**config.mk**
```make
export PLATFORM = asap7
export DESIGN_NAME = load_store_unit_flat
export DESIGN_NICKNAME = d
export VERILOG_FILES = /design/src/rtl/load_store_unit_pkg.sv /design/src/rtl/load_store_unit_if.sv /design/src/rtl/load_store_unit_load_extend.sv /design/src/rtl/load_store_unit.sv /design/src/flat_wrapper.sv
export SDC_FILE = /design/constraint.sdc
export NUM_CORES = 1
export LEC_CHECK = 0
export BUFFER_PORTS_ARGS = -buffer_cell BUFx2_ASAP7_75t_R
export CORE_UTILIZATION = 49
export CORNER = TC
export CTS_BUF_LIST = BUFx8_ASAP7_75t_R
export CTS_CLUSTER_DIAMETER = 40
export DETAILED_ROUTE_END_ITERATION = 7
export GPL_TIMING_DRIVEN = 1
export PLACE_DENSITY = 0.91
export SLEW_MARGIN = 20
export SYNTH_ARGS = -nofsm -noshare
export SYNTH_HDL_FRONTEND = slang
export SYNTH_SLANG_ARGS = --single-unit
```
**constraint.sdc**
```tcl
# times in ps, capacitances in fF
create_clock -name clk -period 310 [get_ports clk]
set_input_delay 15.5 -clock clk [delete_from_list [all_inputs] [get_ports clk]]
set_output_delay 15.5 -clock clk [all_outputs]
set_load 0.5 [all_outputs]
```
**src/rtl/load_store_unit_pkg.sv**
```systemverilog
// Shared definitions for the load/store unit and the data RAM.
// Contents: RV32I funct3 width codes, one-hot RAM write-enable encodings,
// FSM state encoding, and small decode helpers for access size and
// funct3 validity.
package load_store_unit_pkg;

  localparam logic [2:0] F3_B  = 3'b000;
  localparam logic [2:0] F3_H  = 3'b001;
  localparam logic [2:0] F3_W  = 3'b010;
  localparam logic [2:0] F3_BU = 3'b100;
  localparam logic [2:0] F3_HU = 3'b101;

  localparam logic [2:0] WE_NONE = 3'b000;
  localparam logic [2:0] WE_WORD = 3'b001;
  localparam logic [2:0] WE_HALF = 3'b010;
  localparam logic [2:0] WE_BYTE = 3'b100;

  typedef enum logic [1:0] {
    ST_IDLE   = 2'd0,
    ST_ACCESS = 2'd1,
    ST_RESP   = 2'd2
  } lsu_state_t;

  // Bytes touched by an access; the low two funct3 bits encode the width
  // for both signed and unsigned loads.
  function automatic logic [2:0] access_size(input logic [2:0] f3);
    case (f3[1:0])
      2'b00:   return 3'd1;
      2'b01:   return 3'd2;
      default: return 3'd4;
    endcase
  endfunction

  function automatic logic funct3_invalid(input logic write, input logic [2:0] f3);
    if (write) return (f3 >= 3'b011);
    return (f3 == 3'b011) || (f3 == 3'b110) || (f3 == 3'b111);
  endfunction

endpackage

```
**src/rtl/load_store_unit_if.sv**
```systemverilog
// Bus bundle for the load/store unit: request channel from the core,
// response channel back to the core, and the byte-addressed RAM port.
//   slave  : the load/store unit side
//   master : the core + RAM side (testbench / integration)
interface load_store_unit_if;
  logic        req_valid;
  logic        req_ready;
  logic        req_write;
  logic [2:0]  req_funct3;
  logic [31:0] req_addr;
  logic [31:0] req_wdata;

  logic        resp_valid;
  logic        resp_ready;
  logic [31:0] resp_rdata;
  logic        resp_error;

  logic [2:0]  mem_write_enable;
  logic [31:0] mem_addr;
  logic [31:0] mem_data_in;
  logic [31:0] mem_data_out;

  modport slave (
    input  req_valid, req_write, req_funct3, req_addr, req_wdata,
    input  resp_ready, mem_data_out,
    output req_ready, resp_valid, resp_rdata, resp_error,
    output mem_write_enable, mem_addr, mem_data_in
  );

  modport master (
    output req_valid, req_write, req_funct3, req_addr, req_wdata,
    output resp_ready, mem_data_out,
    input  req_ready, resp_valid, resp_rdata, resp_error,
    input  mem_write_enable, mem_addr, mem_data_in
  );
endinterface

```
**src/rtl/load_store_unit_load_extend.sv**
```systemverilog
// Load data selection and extension for a big-endian RAM word.
// Ports:
//   i_funct3 : load width code
//   i_data   : RAM read word {mem[a], mem[a+1], mem[a+2], mem[a+3]}
//   o_data   : extended load value (0 for invalid codes)
module load_store_unit_load_extend
  import load_store_unit_pkg::*;
(
  input  logic [2:0]  i_funct3,
  input  logic [31:0] i_data,
  output logic [31:0] o_data
);

  // Big-endian: the addressed byte/half sits in the top of the word.
  always_comb begin
    o_data = 32'h0;
    case (i_funct3)
      F3_W:    o_data = i_data;
      F3_H:    o_data = {{16{i_data[31]}}, i_data[31:16]};
      F3_HU:   o_data = {16'h0, i_data[31:16]};
      F3_B:    o_data = {{24{i_data[31]}}, i_data[31:24]};
      F3_BU:   o_data = {24'h0, i_data[31:24]};
      default: o_data = 32'h0;
    endcase
  end

endmodule

```
**src/rtl/load_store_unit.sv**
```systemverilog
// Load/store unit: accepts one load or store at a time and drives the
// big-endian byte-addressed RAM port. Fixed 2-cycle latency from accept
// to response, errors included.
// Ports:
//   clk   : clock
//   reset : synchronous active-high reset
//   bus   : request/response channels and RAM port (slave modport)
//
// state  | meaning
// IDLE   | req_ready high, waiting for a request
// ACCESS | RAM access cycle; store write enable asserted here
// RESP   | response valid, held until resp_ready
module load_store_unit
  import load_store_unit_pkg::*;
#(
  parameter int unsigned MEM_BYTES = 2048
) (
  input  logic             clk,
  input  logic             reset,
  load_store_unit_if.slave bus
);

  lsu_state_t  r_state;
  logic        r_write;
  logic [2:0]  r_funct3;
  logic [31:0] r_addr;
  logic        r_err;
  logic [2:0]  r_we;
  logic [31:0] r_data_in;
  logic        r_req_ready;
  logic        r_resp_valid;
  logic [31:0] r_resp_rdata;
  logic        r_resp_error;

  logic [32:0] w_end;
  logic        w_range;
  logic        w_misalign;
  logic        w_err;
  logic [2:0]  w_store_we;
  logic [31:0] w_store_data;
  logic [31:0] w_load_data;

  // 33-bit sum so addresses near 2^32 cannot wrap back into range.
  assign w_end      = {1'b0, bus.req_addr} + 33'(access_size(bus.req_funct3));
  assign w_range    = w_end > 33'(MEM_BYTES);
  assign w_misalign = ((bus.req_funct3[1:0] == 2'b01) && bus.req_addr[0]) ||
                      ((bus.req_funct3[1:0] == 2'b10) && (bus.req_addr[1:0] != 2'b00));
  assign w_err      = funct3_invalid(bus.req_write, bus.req_funct3) || w_misalign || w_range;

  always_comb begin
    w_store_we   = WE_NONE;
    w_store_data = 32'h0;
    case (bus.req_funct3)
      F3_W: begin
        w_store_we   = WE_WORD;
        w_store_data = bus.req_wdata;
      end
      F3_H: begin
        w_store_we   = WE_HALF;
        w_store_data = {16'h0, bus.req_wdata[15:0]};
      end
      F3_B: begin
        w_store_we   = WE_BYTE;
        w_store_data = {24'h0, bus.req_wdata[7:0]};
      end
      default: begin
        w_store_we   = WE_NONE;
        w_store_data = 32'h0;
      end
    endcase
  end

  load_store_unit_load_extend u_load_extend (
    .i_funct3 (r_funct3),
    .i_data   (bus.mem_data_out),
    .o_data   (w_load_data)
  );

  // Write enable and store data are registered at accept so they are live
  // for exactly the ACCESS cycle; the RAM commits at the ACCESS->RESP edge.
  always_ff @(posedge clk) begin
    if (reset) begin
      r_state      <= ST_IDLE;
      r_write      <= 1'b0;
      r_funct3     <= 3'b000;
      r_addr       <= 32'h0;
      r_err        <= 1'b0;
      r_we         <= WE_NONE;
      r_data_in    <= 32'h0;
      r_req_ready  <= 1'b1;
      r_resp_valid <= 1'b0;
      r_resp_rdata <= 32'h0;
      r_resp_error <= 1'b0;
    end else begin
      case (r_state)
        ST_IDLE: begin
          if (bus.req_valid) begin
            r_write     <= bus.req_write;
            r_funct3    <= bus.req_funct3;
            r_addr      <= bus.req_addr;
            r_err       <= w_err;
            r_we        <= (bus.req_write && !w_err) ? w_store_we : WE_NONE;
            r_data_in   <= (bus.req_write && !w_err) ? w_store_data : 32'h0;
            r_req_ready <= 1'b0;
            r_state     <= ST_ACCESS;
          end
        end
        ST_ACCESS: begin
          r_we         <= WE_NONE;
          r_data_in    <= 32'h0;
          r_resp_valid <= 1'b1;
          r_resp_error <= r_err;
          r_resp_rdata <= (!r_write && !r_err) ? w_load_data : 32'h0;
          r_state      <= ST_RESP;
        end
        ST_RESP: begin
          if (bus.resp_ready) begin
            r_resp_valid <= 1'b0;
            r_req_ready  <= 1'b1;
            r_state      <= ST_IDLE;
          end
        end
        default: begin
          r_we         <= WE_NONE;
          r_data_in    <= 32'h0;
          r_resp_valid <= 1'b0;
          r_req_ready  <= 1'b1;
          r_state      <= ST_IDLE;
        end
      endcase
    end
  end

  // Reset gates the enable combinationally so a reset landing in ACCESS
  // kills the write at that same edge.
  assign bus.mem_write_enable = reset ? WE_NONE : r_we;
  assign bus.mem_addr         = r_addr;
  assign bus.mem_data_in      = r_data_in;
  assign bus.req_ready        = r_req_ready;
  assign bus.resp_valid       = r_resp_valid;
  assign bus.resp_rdata       = r_resp_rdata;
  assign bus.resp_error       = r_resp_error;

endmodule

```
**src/flat_wrapper.sv**
```systemverilog
// flat-port wrapper written by rule: the top's interface ports become plain ports
module load_store_unit_flat import load_store_unit_pkg::*;
#(
  parameter int unsigned MEM_BYTES = 2048
)
  (clk, reset, bus_req_valid, bus_req_write, bus_req_funct3, bus_req_addr, bus_req_wdata, bus_resp_ready, bus_mem_data_out, bus_req_ready, bus_resp_valid, bus_resp_rdata, bus_resp_error, bus_mem_write_enable, bus_mem_addr, bus_mem_data_in);
  load_store_unit_if bus_i ();
  input  logic clk;
  input  logic reset;
  input wire logic [$bits(bus_i.req_valid)-1:0] bus_req_valid;
  input wire logic [$bits(bus_i.req_write)-1:0] bus_req_write;
  input wire logic [$bits(bus_i.req_funct3)-1:0] bus_req_funct3;
  input wire logic [$bits(bus_i.req_addr)-1:0] bus_req_addr;
  input wire logic [$bits(bus_i.req_wdata)-1:0] bus_req_wdata;
  input wire logic [$bits(bus_i.resp_ready)-1:0] bus_resp_ready;
  input wire logic [$bits(bus_i.mem_data_out)-1:0] bus_mem_data_out;
  output wire logic [$bits(bus_i.req_ready)-1:0] bus_req_ready;
  output wire logic [$bits(bus_i.resp_valid)-1:0] bus_resp_valid;
  output wire logic [$bits(bus_i.resp_rdata)-1:0] bus_resp_rdata;
  output wire logic [$bits(bus_i.resp_error)-1:0] bus_resp_error;
  output wire logic [$bits(bus_i.mem_write_enable)-1:0] bus_mem_write_enable;
  output wire logic [$bits(bus_i.mem_addr)-1:0] bus_mem_addr;
  output wire logic [$bits(bus_i.mem_data_in)-1:0] bus_mem_data_in;
  assign bus_i.req_valid = bus_req_valid;
  assign bus_i.req_write = bus_req_write;
  assign bus_i.req_funct3 = bus_req_funct3;
  assign bus_i.req_addr = bus_req_addr;
  assign bus_i.req_wdata = bus_req_wdata;
  assign bus_i.resp_ready = bus_resp_ready;
  assign bus_i.mem_data_out = bus_mem_data_out;
  assign bus_req_ready = bus_i.req_ready;
  assign bus_resp_valid = bus_i.resp_valid;
  assign bus_resp_rdata = bus_i.resp_rdata;
  assign bus_resp_error = bus_i.resp_error;
  assign bus_mem_write_enable = bus_i.mem_write_enable;
  assign bus_mem_addr = bus_i.mem_addr;
  assign bus_mem_data_in = bus_i.mem_data_in;
  load_store_unit #(.MEM_BYTES(MEM_BYTES)) u_core (.clk(clk), .reset(reset), .bus(bus_i));
endmodule
```
-- Yosys cells after proc, flatten, opt, wreduce, memory -nomap -nowiden
Cells that the tools add are included.
- $add $sub $neg: 1
- $lt $le $gt $ge: 2
- equal/unequal tests: 15
- muxes and demuxes: 23
- bitwise gates (word level): 3
- reduce and logical (&&, ||, !) cells: 22
- operator list (cell ; count):
    $pmux W32 S5 ; 1
    $mux W32 ; 3
    $pmux W32 S3 ; 1
    $pmux W32 S2 ; 1
    $add A32 B3 Y33 ; 1
    $gt A33 B12 Y1 const B ; 1
    $eq A3 B3 Y1 const B ; 4
    $pmux W3 S2 ; 2
    $eq A3 B2 Y1 const B ; 3
    $mux W3 ; 3
    $pmux W3 S3 ; 1
    $reduce_and A2 Y1 ; 4
    $eq A3 B1 Y1 const B ; 2
    $logic_not A3 Y1 ; 2
    $mux W1 ; 6
    $pmux W1 S3 ; 2
    $pmux W2 S3 ; 1
    $logic_or A1 B1 Y1 ; 5
    $eq A2 B1 Y1 const B ; 2
    $eq A2 B2 Y1 const B ; 2
    $logic_and A1 B1 Y1 ; 4
    $logic_not A2 Y1 ; 2
    $mux W2 ; 2
    $ne A2 B2 Y1 const B ; 2
    5 further kinds ; 9
- register bits after elaboration: 109
- input bits: 104
- output and inout bits: 102
- logic and storage cells: 77

-- Longest topological paths before layout
Gate-level depths: netlist (run 1).
- depth after elaboration: 11
- mapped depth: 11
- gate-level depth less buffers: 7

-- Modules after synthesis
From an unflattened synthesis (run 1), not the netlist that was laid out.
- cell total of the unflattened synthesis: 712
- area, all modules: 87.655 um^2
- by module, submodules not included (module ; times used ; cells each ; area each (um^2) ; seq. area each (um^2)):
    load_store_unit ; 1 ; 624 ; 79.301 ; 31.784
    load_store_unit_load_extend ; 1 ; 88 ; 8.354 ; 0.000

-- Least setup slack after synthesis (run 1)
OpenSTA, ideal clock, no wires.
- path type: input -> register
- start point: input bus_req_funct3[0]
- end point: register u_core.r_data_in[22] (netlist: u_core.bus.mem_data_in[22])
- setup time: 17.0 ps
- arrival time: 292.7 ps
- required time: 293.0 ps
- setup slack: 0.3 ps
- cell stages on the path: 10
- buffers on the path: 3
- path through: BUFx6f > OA21x2 > OA21x2 > BUFx6f > AND5x1 > XNOR2x1 > AND4x1 > AND4x2 > BUFx6f > AO21x2
- cells in the longest elaborated chain, start to end: 11
- elaborated cells between the ends (all ways): 28
- classes of those cells: add/sub (1); order compare (2); eq/ne (7); mux (7); reduce/logical (11)
- ends and longest elaborated chain (what ; line ; text):
    from (decl) ; flat_wrapper.sv:12 ; input wire logic [$bits(bus_i.req_funct3)-1:0] bus_req_funct3;
    branches (longest 8 deep; another with $add A32 B3 Y33) ; n/a ;
    $mux W32 * ; load_store_unit.sv:103 ; r_data_in <= (bus.req_write && !w_err) ? w_store_data : 32'h0;
    $mux W32 * ; load_store_unit.sv:97 ; if (bus.req_valid) begin
    $pmux W32 S2 * ; load_store_unit.sv:95 ; case (r_state)
    to (signal assigned) ; load_store_unit.sv:103 ;
    to (decl) ; load_store_unit.sv:29 ; logic [31:0] r_data_in;
Mark *: on every way between the ends. The select of a mux whose other input is x is not followed.
A chain may end at the register's enable or synchronous reset.

-- Worst setup path in the final report (run 1)
- start point: register u_core.r_state[0]
- end point: register u_core.r_addr[14] (netlist: u_core.bus.mem_addr[14])
- cells in the longest elaborated chain, start to end: 2
- ends and longest elaborated chain (what ; line ; text):
    from (decl) ; load_store_unit.sv:23 ; lsu_state_t r_state;
    from (signal assigned) ; load_store_unit.sv:83 ; r_state <= ST_IDLE;
    from (signal assigned) ; load_store_unit.sv:105 ; r_state <= ST_ACCESS;
    from (signal assigned) ; load_store_unit.sv:114 ; r_state <= ST_RESP;
    $logic_not A2 Y1 ; load_store_unit.sv:95 ;
    $reduce_and A2 Y1 (no source line) ; n/a ;
    to (signal assigned) ; load_store_unit.sv:100 ; r_addr <= bus.req_addr;
    to (decl) ; load_store_unit.sv:26 ; logic [31:0] r_addr;
No other way between the ends.

==> out/qor.txt, run 1 <==
Syn_area_per_cell - 0.123 sq um
Final HPWL DP - 1560 microns
Clock tree from TritonCTS - done
Critical Path Max Stage Delay - 63 ps
P_sw - 276 uW
Clk pwr share - 28.8%
Share of Yosys cell area claimed by the top area cell type - 37.4%
Area of the mapped netlist - 85.0 sq um
Clock Pin Slew Worst Setup and Hold Paths - 22 ps
Share of cells above drive strength 1 - 51.3%
Max_slew headroom - 68.3%
Site Rows - 48
PnR Total Power - 940 uW
Num ports - 206
Switch share - 29.4%
Fmax - 3530 MHz
Pint - 664 uW
Worst Setup End Kind - flop
Max FO, Critical Path - 41
Path type of the worst min-delay path - input port to flop
First-pass GRT wire length - 3250 microns
Worst setup path start - u_core.r_state[0]
Worst EP required - 355 ps
Final Max Tran Viols - 0
Grt total ovfl - 0
Mapped Nets - 796
Total number of vias - 7,198
Synth unique cells - 40
Syn Inst Count - 692
Max cap viols - 0
Crit-path slowest cell - DFFHQNx1
Final period utilization - 91.4%
Reg2reg start - u_core.r_state[0]
Gr usage total - 10.9%
Largest buffer count on any clock path - 2
Family with the most delay on the worst path - buffers and inverters
Peak supply drop - 0.00308 V
Pleak - 102 nW
Worst skew pair latency - 57 ps
Combinational power share - 23.4%
DRT antenna net count - 0
Die area - 230 sq um
Power per cell area - 8480 nW/um^2
Final hold viol count - 0
Worst EP arrival - 328 ps
Worst-margin pin slew - 102 ps
Die height - 15.2 microns
Vias in the first global route - 6,874
FFs w/ async S/R, synth - 0%
Tmin final - 283 ps
Final setup viols - 0
Post-synthesis sequential area ratio - 37.4%
Wire per inst - 1.96 microns
Number of synthesized register bits - 109
Sequential share of power - 47.8%
Final #Nets - 1,074
Largest net degree at the start of global routing - 42
Routability Congestion - 0.602
Fillers - 795
H-tree levels - 3
Final wirelength - 2100 microns
Post-route DRC - 0
Initial core utilization - 50.0%
Post-DR vias/cell - 6.72
Setup TNS - 0 ps
Root Driver - BUFx8
Worst hold start - bus_mem_data_out[31]
CTS buffer count - 9
CORE AREA - 170 sq um
Drt pass-1 iters - 4
Detailed Route Iter0 Violations - 220
Clk_skew - 4.00 ps
CTS Sinks - 109
Critical Path Source Type - flop
Setup Fix Bufs, Post-CTS - 0
Critical path buffers and inverters - 4
Leading area contributor after synthesis - DFFHQNx1
Ys flop type - DFFHQNx1
Yosys warnings - 1
WS Path Type - flop to flop
Synthesis-to-layout area growth - 30.3%
Outcome - finished clean
Port-buffer cells - 205
ANT cells - 0
Unrepaired setup endpoints after global routing - false
Crit-path cells - INVx1 > OR3x1 > BUFx4f > INVx1 > BUFx4f > OA211x2
Die Span X - 15.2 microns
Area contributors post-synth - DFFHQNx1 (37%), INVx1 (6.8%), OAI22x1 (5.8%), OA211x2 (5.3%), AND2x2 (4.6%)
area by class of cell:
class                           count  area, sq um  area share, %
Timing Repair Buffer              313         24.0           21.7
Sequential cell                   109         31.8           28.7
Tap cell                           96         2.80           2.53
Clock buffer                        9         1.57           1.42
Multi-Input combinational cell    405         43.6           39.3
Inverter                          132         5.79           5.22
Clock inverter                      7         1.31           1.18
flip-flops by register name (all words and copies together), names as in the netlist:
register                flops
u_core.bus.resp_error       1
u_core.r_state              2
u_core.r_err                1
u_core.r_we                 3
u_core.bus.mem_addr        32
u_core.bus.req_ready        1
u_core.bus.resp_valid       1
u_core.bus.resp_rdata      32
u_core.bus.mem_data_in     32
u_core.r_write              1
u_core.r_funct3             3
synth_stat cells, drive strengths merged, types with 9 or more instances:
master and instances:
BUF 46, AOI21 22, OR2 39, OA21 11, INV 132, DFFHQN 109, OAI22 34, OA211 39
NOR2 42, AND2 46, NAND2 14, AOI22 9, AND5 10, AO21 47, OR3 10, AND3 31
AND4 16
logic make-up after synthesis:
| logic type | synth area share (%) |
|---|---|
| AOI/OAI and AO/OA | 25.8 |
| xor gates and xnor gates | 0.771 |
| buffers and inverters | 11.4 |
| DFF | 37.4 |
| and+or+nand+nor | 24.7 |
tightest hold or removal path, cell delays in order:
cell	delay, ps
BUFx2	18
AOI21x1	13
OAI22x1	9
AND2x2	18
per-layer routing:
layer,wire [microns],GRT usage (%)
M3,1010,22.0
M7,0,0
M6,0,0
M2,707,23.1
M5,114,4.31
M4,271,3.71
power by group through the flow:
stage | combinational [mW] | sequential [mW] | clock [mW]
finish | 0.220 | 0.449 | 0.271
global route | 0.230 | 0.450 | 0.284
CTS | 0.219 | 0.450 | 0.272
detailed placement | 0.206 | 0.466 | 0
global placement | 0.205 | 0.466 | 0
floorplan | 0.137 | 0.465 | 0
per-stage QoR:
step	utilization (%)	instances	instance area [sq um]	setup slack, ps	hold slack (ps)
floorplan	-	692	85.0	0.333	23.7
global placement	61.0	997	104	-12.7	40.4
detailed placement	61.0	997	104	-17.0	40.7
CTS	65.1	1071	111	7.21	0.0202
global route	65.2	1071	111	7.43	0.950
finish	65.2	1071	111	26.7	2.08
cells in the final DEF, fill, tap and decap left out, types with 6 or more instances in the layout:
| master | netlist | final |
|---|---|---|
| NAND2x1 | 14 | 14 |
| AO21x1 | 28 | 28 |
| AND2x2 | 45 | 45 |
| DFFHQNx1 | 109 | 109 |
| BUFx2 | 34 | 263 |
| OAI22x1 | 34 | 34 |
| OR3x1 | 10 | 10 |
| OA21x2 | 11 | 11 |
| AOI21x1 | 22 | 22 |
| BUFx3 | 5 | 41 |
| AO22x1 | 7 | 7 |
| NAND3x1 | 7 | 7 |
| NOR2x1 | 42 | 42 |
| BUFx6f | 6 | 7 |
| AO32x1 | 8 | 8 |
| AND3x1 | 30 | 30 |
| AND4x1 | 12 | 12 |
| AND5x1 | 6 | 6 |
| INVx1 | 132 | 131 |
| AO21x2 | 19 | 19 |
| AOI22x1 | 9 | 9 |
| OA211x2 | 39 | 39 |
| BUFx8 | 0 | 9 |
| OR2x2 | 37 | 37 |
repair_timing:
action,CTS,global route
endpoints found under the setup margin,0,34
endpoints found under the hold margin,41,0
gates resized for setup,0,4
hold buffers,58,0
path summary, 6_finish.rpt:
kind	to	slack (ps)	cells past startpoint
worst min register to register	u_core.bus.resp_rdata[8]	69	2
worst max-delay path	u_core.bus.mem_addr[14]	27	6
worst min-delay path	u_core.bus.resp_rdata[31]	2	4
worst max register to register	u_core.bus.mem_addr[14]	27	6
Power figures use the tool's default switching activity.
==> run 2: changes to the inputs <==
- REMOVE_ABC_BUFFERS: not set -> 1
==> out/qor.txt, run 2 (synthesis results as in run 1) <==
CTS Sinks - 109 (unchanged)
Setup TNS - 0 ps (unchanged)
Tmin final - 278 ps (-5.57 ps)
Dpl ws - -18.2 ps (-1.20 ps)
Hold-fix buffers, CTS - 56 (-3.4%)
Post-cts sizing count - 0 (unchanged)
WL M4 - 255 microns (-5.9%)
Unrepaired setup endpoints after global routing - false
Die area - 230 sq um (unchanged)
Max_slew headroom - 66.7% (-1.6 points)
Top sig layer - M5
CORE AREA - 170 sq um (unchanged)
Post-DR vias/cell - 6.74 (+0.34%)
Vias in the first global route - 6,938 (+0.93%)
CTS buffer count - 9 (unchanged)
ANT cells - 0 (unchanged)
Power per cell area - 8440 nW/um^2 (-0.51%)
Setup Fix Bufs, Post-CTS - 0 (unchanged)
Worst EP arrival - 320 ps (-8 ps)
Worst setup margin - 32.3 ps (+5.57 ps)
Post-route DRC - 0 (unchanged)
Clk pwr share - 28.0% (-0.8 points)
Num ports - 206 (unchanged)
Final Non-Filler Cells - 1,074 (+0.28%)
Root Driver - BUFx8
Initial core utilization - 50.0% (unchanged)
Peak supply drop - 0.00378 V (+23%)
PnR Total Power - 934 uW (-0.62%)
Share of cells above drive strength 1 - 51.3% (about the same)
Hold_ws - 2.84 ps (+0.763 ps)
Final Max Tran Viols - 0 (unchanged)
Critical Path Source Type - flop
Switch share - 28.1% (-1.3 points)
Worst Setup End Kind - flop
Most frequent cells in the layout - BUFx2 (264), INVx1 (132), DFFHQNx1 (109), AND2x2 (45), NOR2x1 (42)
First-pass GRT wire length - 3250 microns (about the same)
Reg2reg start - u_core.r_state[0]
DRT antenna net count - 0 (unchanged)
Fillers - 805 (+1.3%)
Path type of the worst min-delay path - input port to flop
Routability Congestion - 0.578 (-3.9%)
Worst skew pair latency - 56 ps (about the same)
Final period utilization - 89.6% (-1.8 points)
Drt pass-1 iters - 4 (unchanged)
Die Span X - 15.2 microns (unchanged)
Site Rows - 48 (unchanged)
Commonest non-fill, non-tap cell in the layout - BUFx2
Gr usage total - 10.9% (-0.012 points)
Clk_skew - 3.80 ps (-0.207 ps)
Fmax - 3600 MHz (+2.0%)
Pint - 672 uW (+1.2%)
Total number of vias - 7,243 (+0.63%)
Worst-margin pin slew - 107 ps (+5.01 ps)
Largest buffer count on any clock path - 2 (unchanged)
WS Path Type - flop to flop
Clock tree from TritonCTS - done
Synthesis-to-layout area growth - 30.2%
Final wirelength - 2090 microns (-0.57%)
Placed instance count - 999 (+0.20%)
Final hold viol count - 0 (unchanged)
Worst EP required - 353 ps (-2 ps)
Final #Nets - 1,077 (+0.28%)
Clock Pin Slew Worst Setup and Hold Paths - 20 ps (-2 ps)
Port-buffer cells - 205 (unchanged)
Worst hold start - bus_mem_data_out[31]
Worst setup path start - u_core.r_state[0]
H-tree levels - 3 (unchanged)
Max cap viols - 0 (unchanged)
Sequential share of power - 48.1% (+0.3 points)
Combinational power share - 23.9% (+0.5 points)
Detailed Route Iter0 Violations - 220 (unchanged)
Largest net degree at the start of global routing - 45 (+7.1%)
M3 routed WL - 1050 microns (+4.3%)
Final setup viols - 0 (unchanged)
Grt total ovfl - 0 (unchanged)
Pleak - 103 nW (+0.71%)
Wl on M2 - 676 microns (-4.4%)
Max FO, Critical Path - 41 (unchanged)
Outcome - finished clean
Final HPWL DP - 1560 microns (+0.12%)
P_sw - 263 uW (-5.0%)
Wire per inst - 1.94 microns (-0.85%)
Die height - 15.2 microns (unchanged)
-- run 2: cell count changes in the layout (fill, tap and decap cells not counted), moves of 2 or more --
cell and change:
BUFx4f -2, BUFx6f +4, CKINVDCx5p33 -2, INVx2 +2
INVx3 -3, INVx5 +2
-- run 2: power by group through the flow --
| stage | logic, mW | registers, mW | clock network, mW |
|---|---|---|---|
| 6_report | 0.223 | 0.449 | 0.262 |
| 5_1_grt | 0.233 | 0.450 | 0.276 |
| 4_1_cts | 0.222 | 0.450 | 0.266 |
| 3_5_place_dp | 0.209 | 0.466 | 0 |
| 3_3_place_gp | 0.207 | 0.466 | 0 |
| 2_1_floorplan | 0.123 | 0.467 | 0 |
-- run 2: cell type report --
type                       count  area, sq um  share of cell area, %
clock buffer                  10         1.75                   1.58
tap                           96         2.80                   2.53
clock inverter                 6        0.467                  0.421
timing repair buffer         316         24.6                   22.2
multi-input combinational    405         43.6                   39.4
sequential                   109         31.8                   28.7
inverter                     132         5.79                   5.23
-- run 2: per-stage QoR --
stage / utilization (%) / area, sq um
floorplan: - / 81.1
global placement: 61.3 / 104
detailed placement: 61.3 / 104
CTS: 65.0 / 111
global route: 65.1 / 111
finish: 65.1 / 111
-- run 2: path summary, 6_finish.rpt --
kind	to	slack [ps]	cells after the start
min reg2reg	u_core.bus.resp_rdata[26]	69	2
max	u_core.bus.mem_addr[27]	32	6
min	u_core.bus.resp_rdata[31]	3	4
max reg2reg	u_core.bus.mem_addr[27]	32	6
-- run 2: layer usage --
metal	up-vias	global-route usage [%]
M1	2876	-
M2	3712	21.2
M3	528	23.2
M4	127	4.67
M5	0	3.81
M6	0	0
M7	-	0
-- run 2: critical path, cell delays in order (launching register included) --
cell      delay (ps)
DFFHQNx1          61
INVx1             21
OR3x1             39
BUFx6f            31
INVx1             24
BUFx3             36
OA211x2           35
==> run 3: changes to the inputs <==
- CELL_PAD_IN_SITES_DETAIL_PLACEMENT: not set -> 1
- CELL_PAD_IN_SITES_GLOBAL_PLACEMENT: not set -> 1
- CORE_UTILIZATION: 49 -> 44
- PLACE_DENSITY: 0.91 -> 0.95
- RECOVER_POWER: not set -> 25
- clock period: 310 -> 330 ps (I/O delays scaled with it)
==> out/qor.txt, run 3 (synthesis results as in run 1) <==
Outcome - finished clean
Share of cells above drive strength 1 - 49.8% (-1.5 points)
Total number of vias - 7,264 (+0.29%)
Port-buffer cells - 205 (unchanged)
Final period utilization - 86.7% (-2.9 points)
Root Driver - BUFx8
Largest net degree at the start of global routing - 70 (+56%)
Final Max Tran Viols - 0 (unchanged)
Routability Congestion - 0.569 (-1.6%)
CTS Sinks - 109 (unchanged)
Reg2reg start - u_core.r_state[0]
Most frequent cells in the layout - BUFx2 (259), INVx1 (133), DFFHQNx1 (109), AND2x2 (45), NOR2x1 (42)
P_sw - 252 uW (-4.1%)
Worst-margin pin slew - 170 ps (+63.5 ps)
Reg-to-reg slack, setup - 44 ps (+12 ps)
Final HPWL DP - 1650 microns (+6.1%)
Die Span X - 15.9 microns (+4.8%)
CTS buffer count - 9 (unchanged)
Tmin final - 286 ps (+8.45 ps)
Num ports - 206 (unchanged)
Worst skew pair latency - 57 ps (about the same)
Placed instance count - 983 (-1.6%)
Post-DR vias/cell - 6.90 (+2.3%)
Site Rows - 51 (+6.3%)
H-tree levels - 3 (unchanged)
Clk_skew - 3.89 ps (+0.0940 ps)
Grt total ovfl - 0 (unchanged)
Initial core utilization - 44.7% (-5.3 points)
Fmax - 3490 MHz (-3.0%)
Design area - 108 sq um (-2.2%)
Synthesis-to-layout area growth - 27.4%
Final #Nets - 1,050 (-2.5%)
Largest buffer count on any clock path - 2 (unchanged)
Final hold viol count - 0 (unchanged)
Post-cts sizing count - 0 (unchanged)
First-pass GRT wire length - 3640 microns (+12%)
Worst setup path start - u_core.r_state[0]
ANT cells - 0 (unchanged)
Unrepaired setup endpoints after global routing - false
Wire per inst - 2.25 microns (+16%)
DP Area - 102 sq um (-2.0%)
Max FO, Critical Path - 16 (-61%)
Max_slew headroom - 46.9% (-20 points)
Clock Pin Slew Worst Setup and Hold Paths - 21 ps (about the same)
Path type of the worst min-delay path - input port to flop
Die area - 253 sq um (+9.8%)
Power per cell area - 7990 nW/um^2 (-5.3%)
WS Path Type - flop to flop
Worst hold start - bus_req_wdata[28]
Fillers - 1,483 (+84%)
Reg-to-Reg End - u_core.bus.mem_data_in[31]
Clk pwr share - 27.9% (about the same)
Gr usage total - 11.3% (+0.39 points)
Post-route DRC - 0 (unchanged)
Worst Setup End Kind - flop
Critical Path Source Type - flop
Worst setup margin - 43.8 ps (+11.5 ps)
R2R depth - 7 (+1)
DRT antenna net count - 0 (unchanged)
Worst EP arrival - 331 ps (+10 ps)
Dpl ws - -0.195 ps (+18.0 ps)
Final setup viols - 0 (unchanged)
Sequential share of power - 48.7% (+0.6 points)
Switch share - 29.1% (+0.98 points)
Vias in the first global route - 7,274 (+4.8%)
Commonest non-fill, non-tap cell in the layout - BUFx2
Setup Fix Bufs, Post-CTS - 0 (unchanged)
Die height - 15.9 microns (+4.8%)
Detailed Route Iter0 Violations - 172 (-22%)
Pint - 614 uW (-8.6%)
Max cap viols - 0 (unchanged)
Crit path to - u_core.bus.mem_data_in[31]
Drt pass-1 iters - 4 (unchanged)
Clock tree from TritonCTS - done
Final wirelength - 2370 microns (+13%)
Pleak - 99.4 nW (-3.6%)
Final Non-Filler Cells - 1,053 (-2.0%)
Hold-fix buffers, CTS - 52 (-7.1%)
CORE AREA - 190 sq um (+12%)
Final Util - 56.9% (-8.2 points)
Worst EP required - 375 ps (+22 ps)
Peak supply drop - 0.00414 V (+9.7%)
Combinational power share - 23.3% (-0.6 points)
## run 3: worst min path at each step
stage | slack [ps] | cells past startpoint | endpoint
floorplan | 13 | 1 | u_core.bus.resp_valid
global placement | 41 | 2 | u_core.bus.mem_data_in[19]
detailed placement | 42 | 2 | u_core.bus.mem_data_in[18]
CTS | 0.03 | 3 | u_core.bus.mem_data_in[28]
global route | 0.2 | 3 | u_core.bus.mem_data_in[27]
finish | 1 | 3 | u_core.bus.mem_data_in[28]
## run 3: worst max-delay path, stage by stage (launching register included)
cell	delay, ps
DFFHQNx1	62
INVx1	22
OR3x1	41
NOR2x1	18
AND4x1	34
AND4x2	41
BUFx6f	25
AO21x2	26
## run 3: cell type report
class | count | area (sq um) | share of cell area, %
multi-input combinational | 405 | 43.6 | 40.2
sequential | 109 | 31.8 | 29.3
timing repair buffer | 289 | 21.9 | 20.2
inverter | 132 | 5.79 | 5.34
tap | 102 | 2.97 | 2.75
clock buffer | 9 | 1.57 | 1.45
clock inverter | 7 | 0.714 | 0.659
## run 3: metal layers
| layer | routed length (microns) | global-route usage, % | vias up |
|---|---|---|---|
| M1 | - | - | 2822 |
| M2 | 816 | 22.5 | 3898 |
| M3 | 1190 | 24.5 | 400 |
| M4 | 216 | 3.94 | 144 |
| M5 | 143 | 3.62 | 0 |
| M6 | 0 | 0 | 0 |
| M7 | 0 | 0 | - |
## run 3: metrics by stage
stage	TNS (ps)	total power [mW]	hold slack (ps)
after floorplan	-7196	0.554	13.0
after global placement	0	0.625	41.4
after detailed placement	-0.195	0.628	42.1
after CTS	0	0.866	0.0297
after global routing	0	0.889	0.183
final	0	0.866	1.04
## run 3: power by group through the flow
stage,clock network [mW],registers (mW),logic [mW]
after floorplan,0,0.438,0.116
after global placement,0,0.437,0.188
after detailed placement,0,0.438,0.190
after CTS,0.242,0.423,0.201
after global routing,0.255,0.423,0.211
final,0.242,0.422,0.202
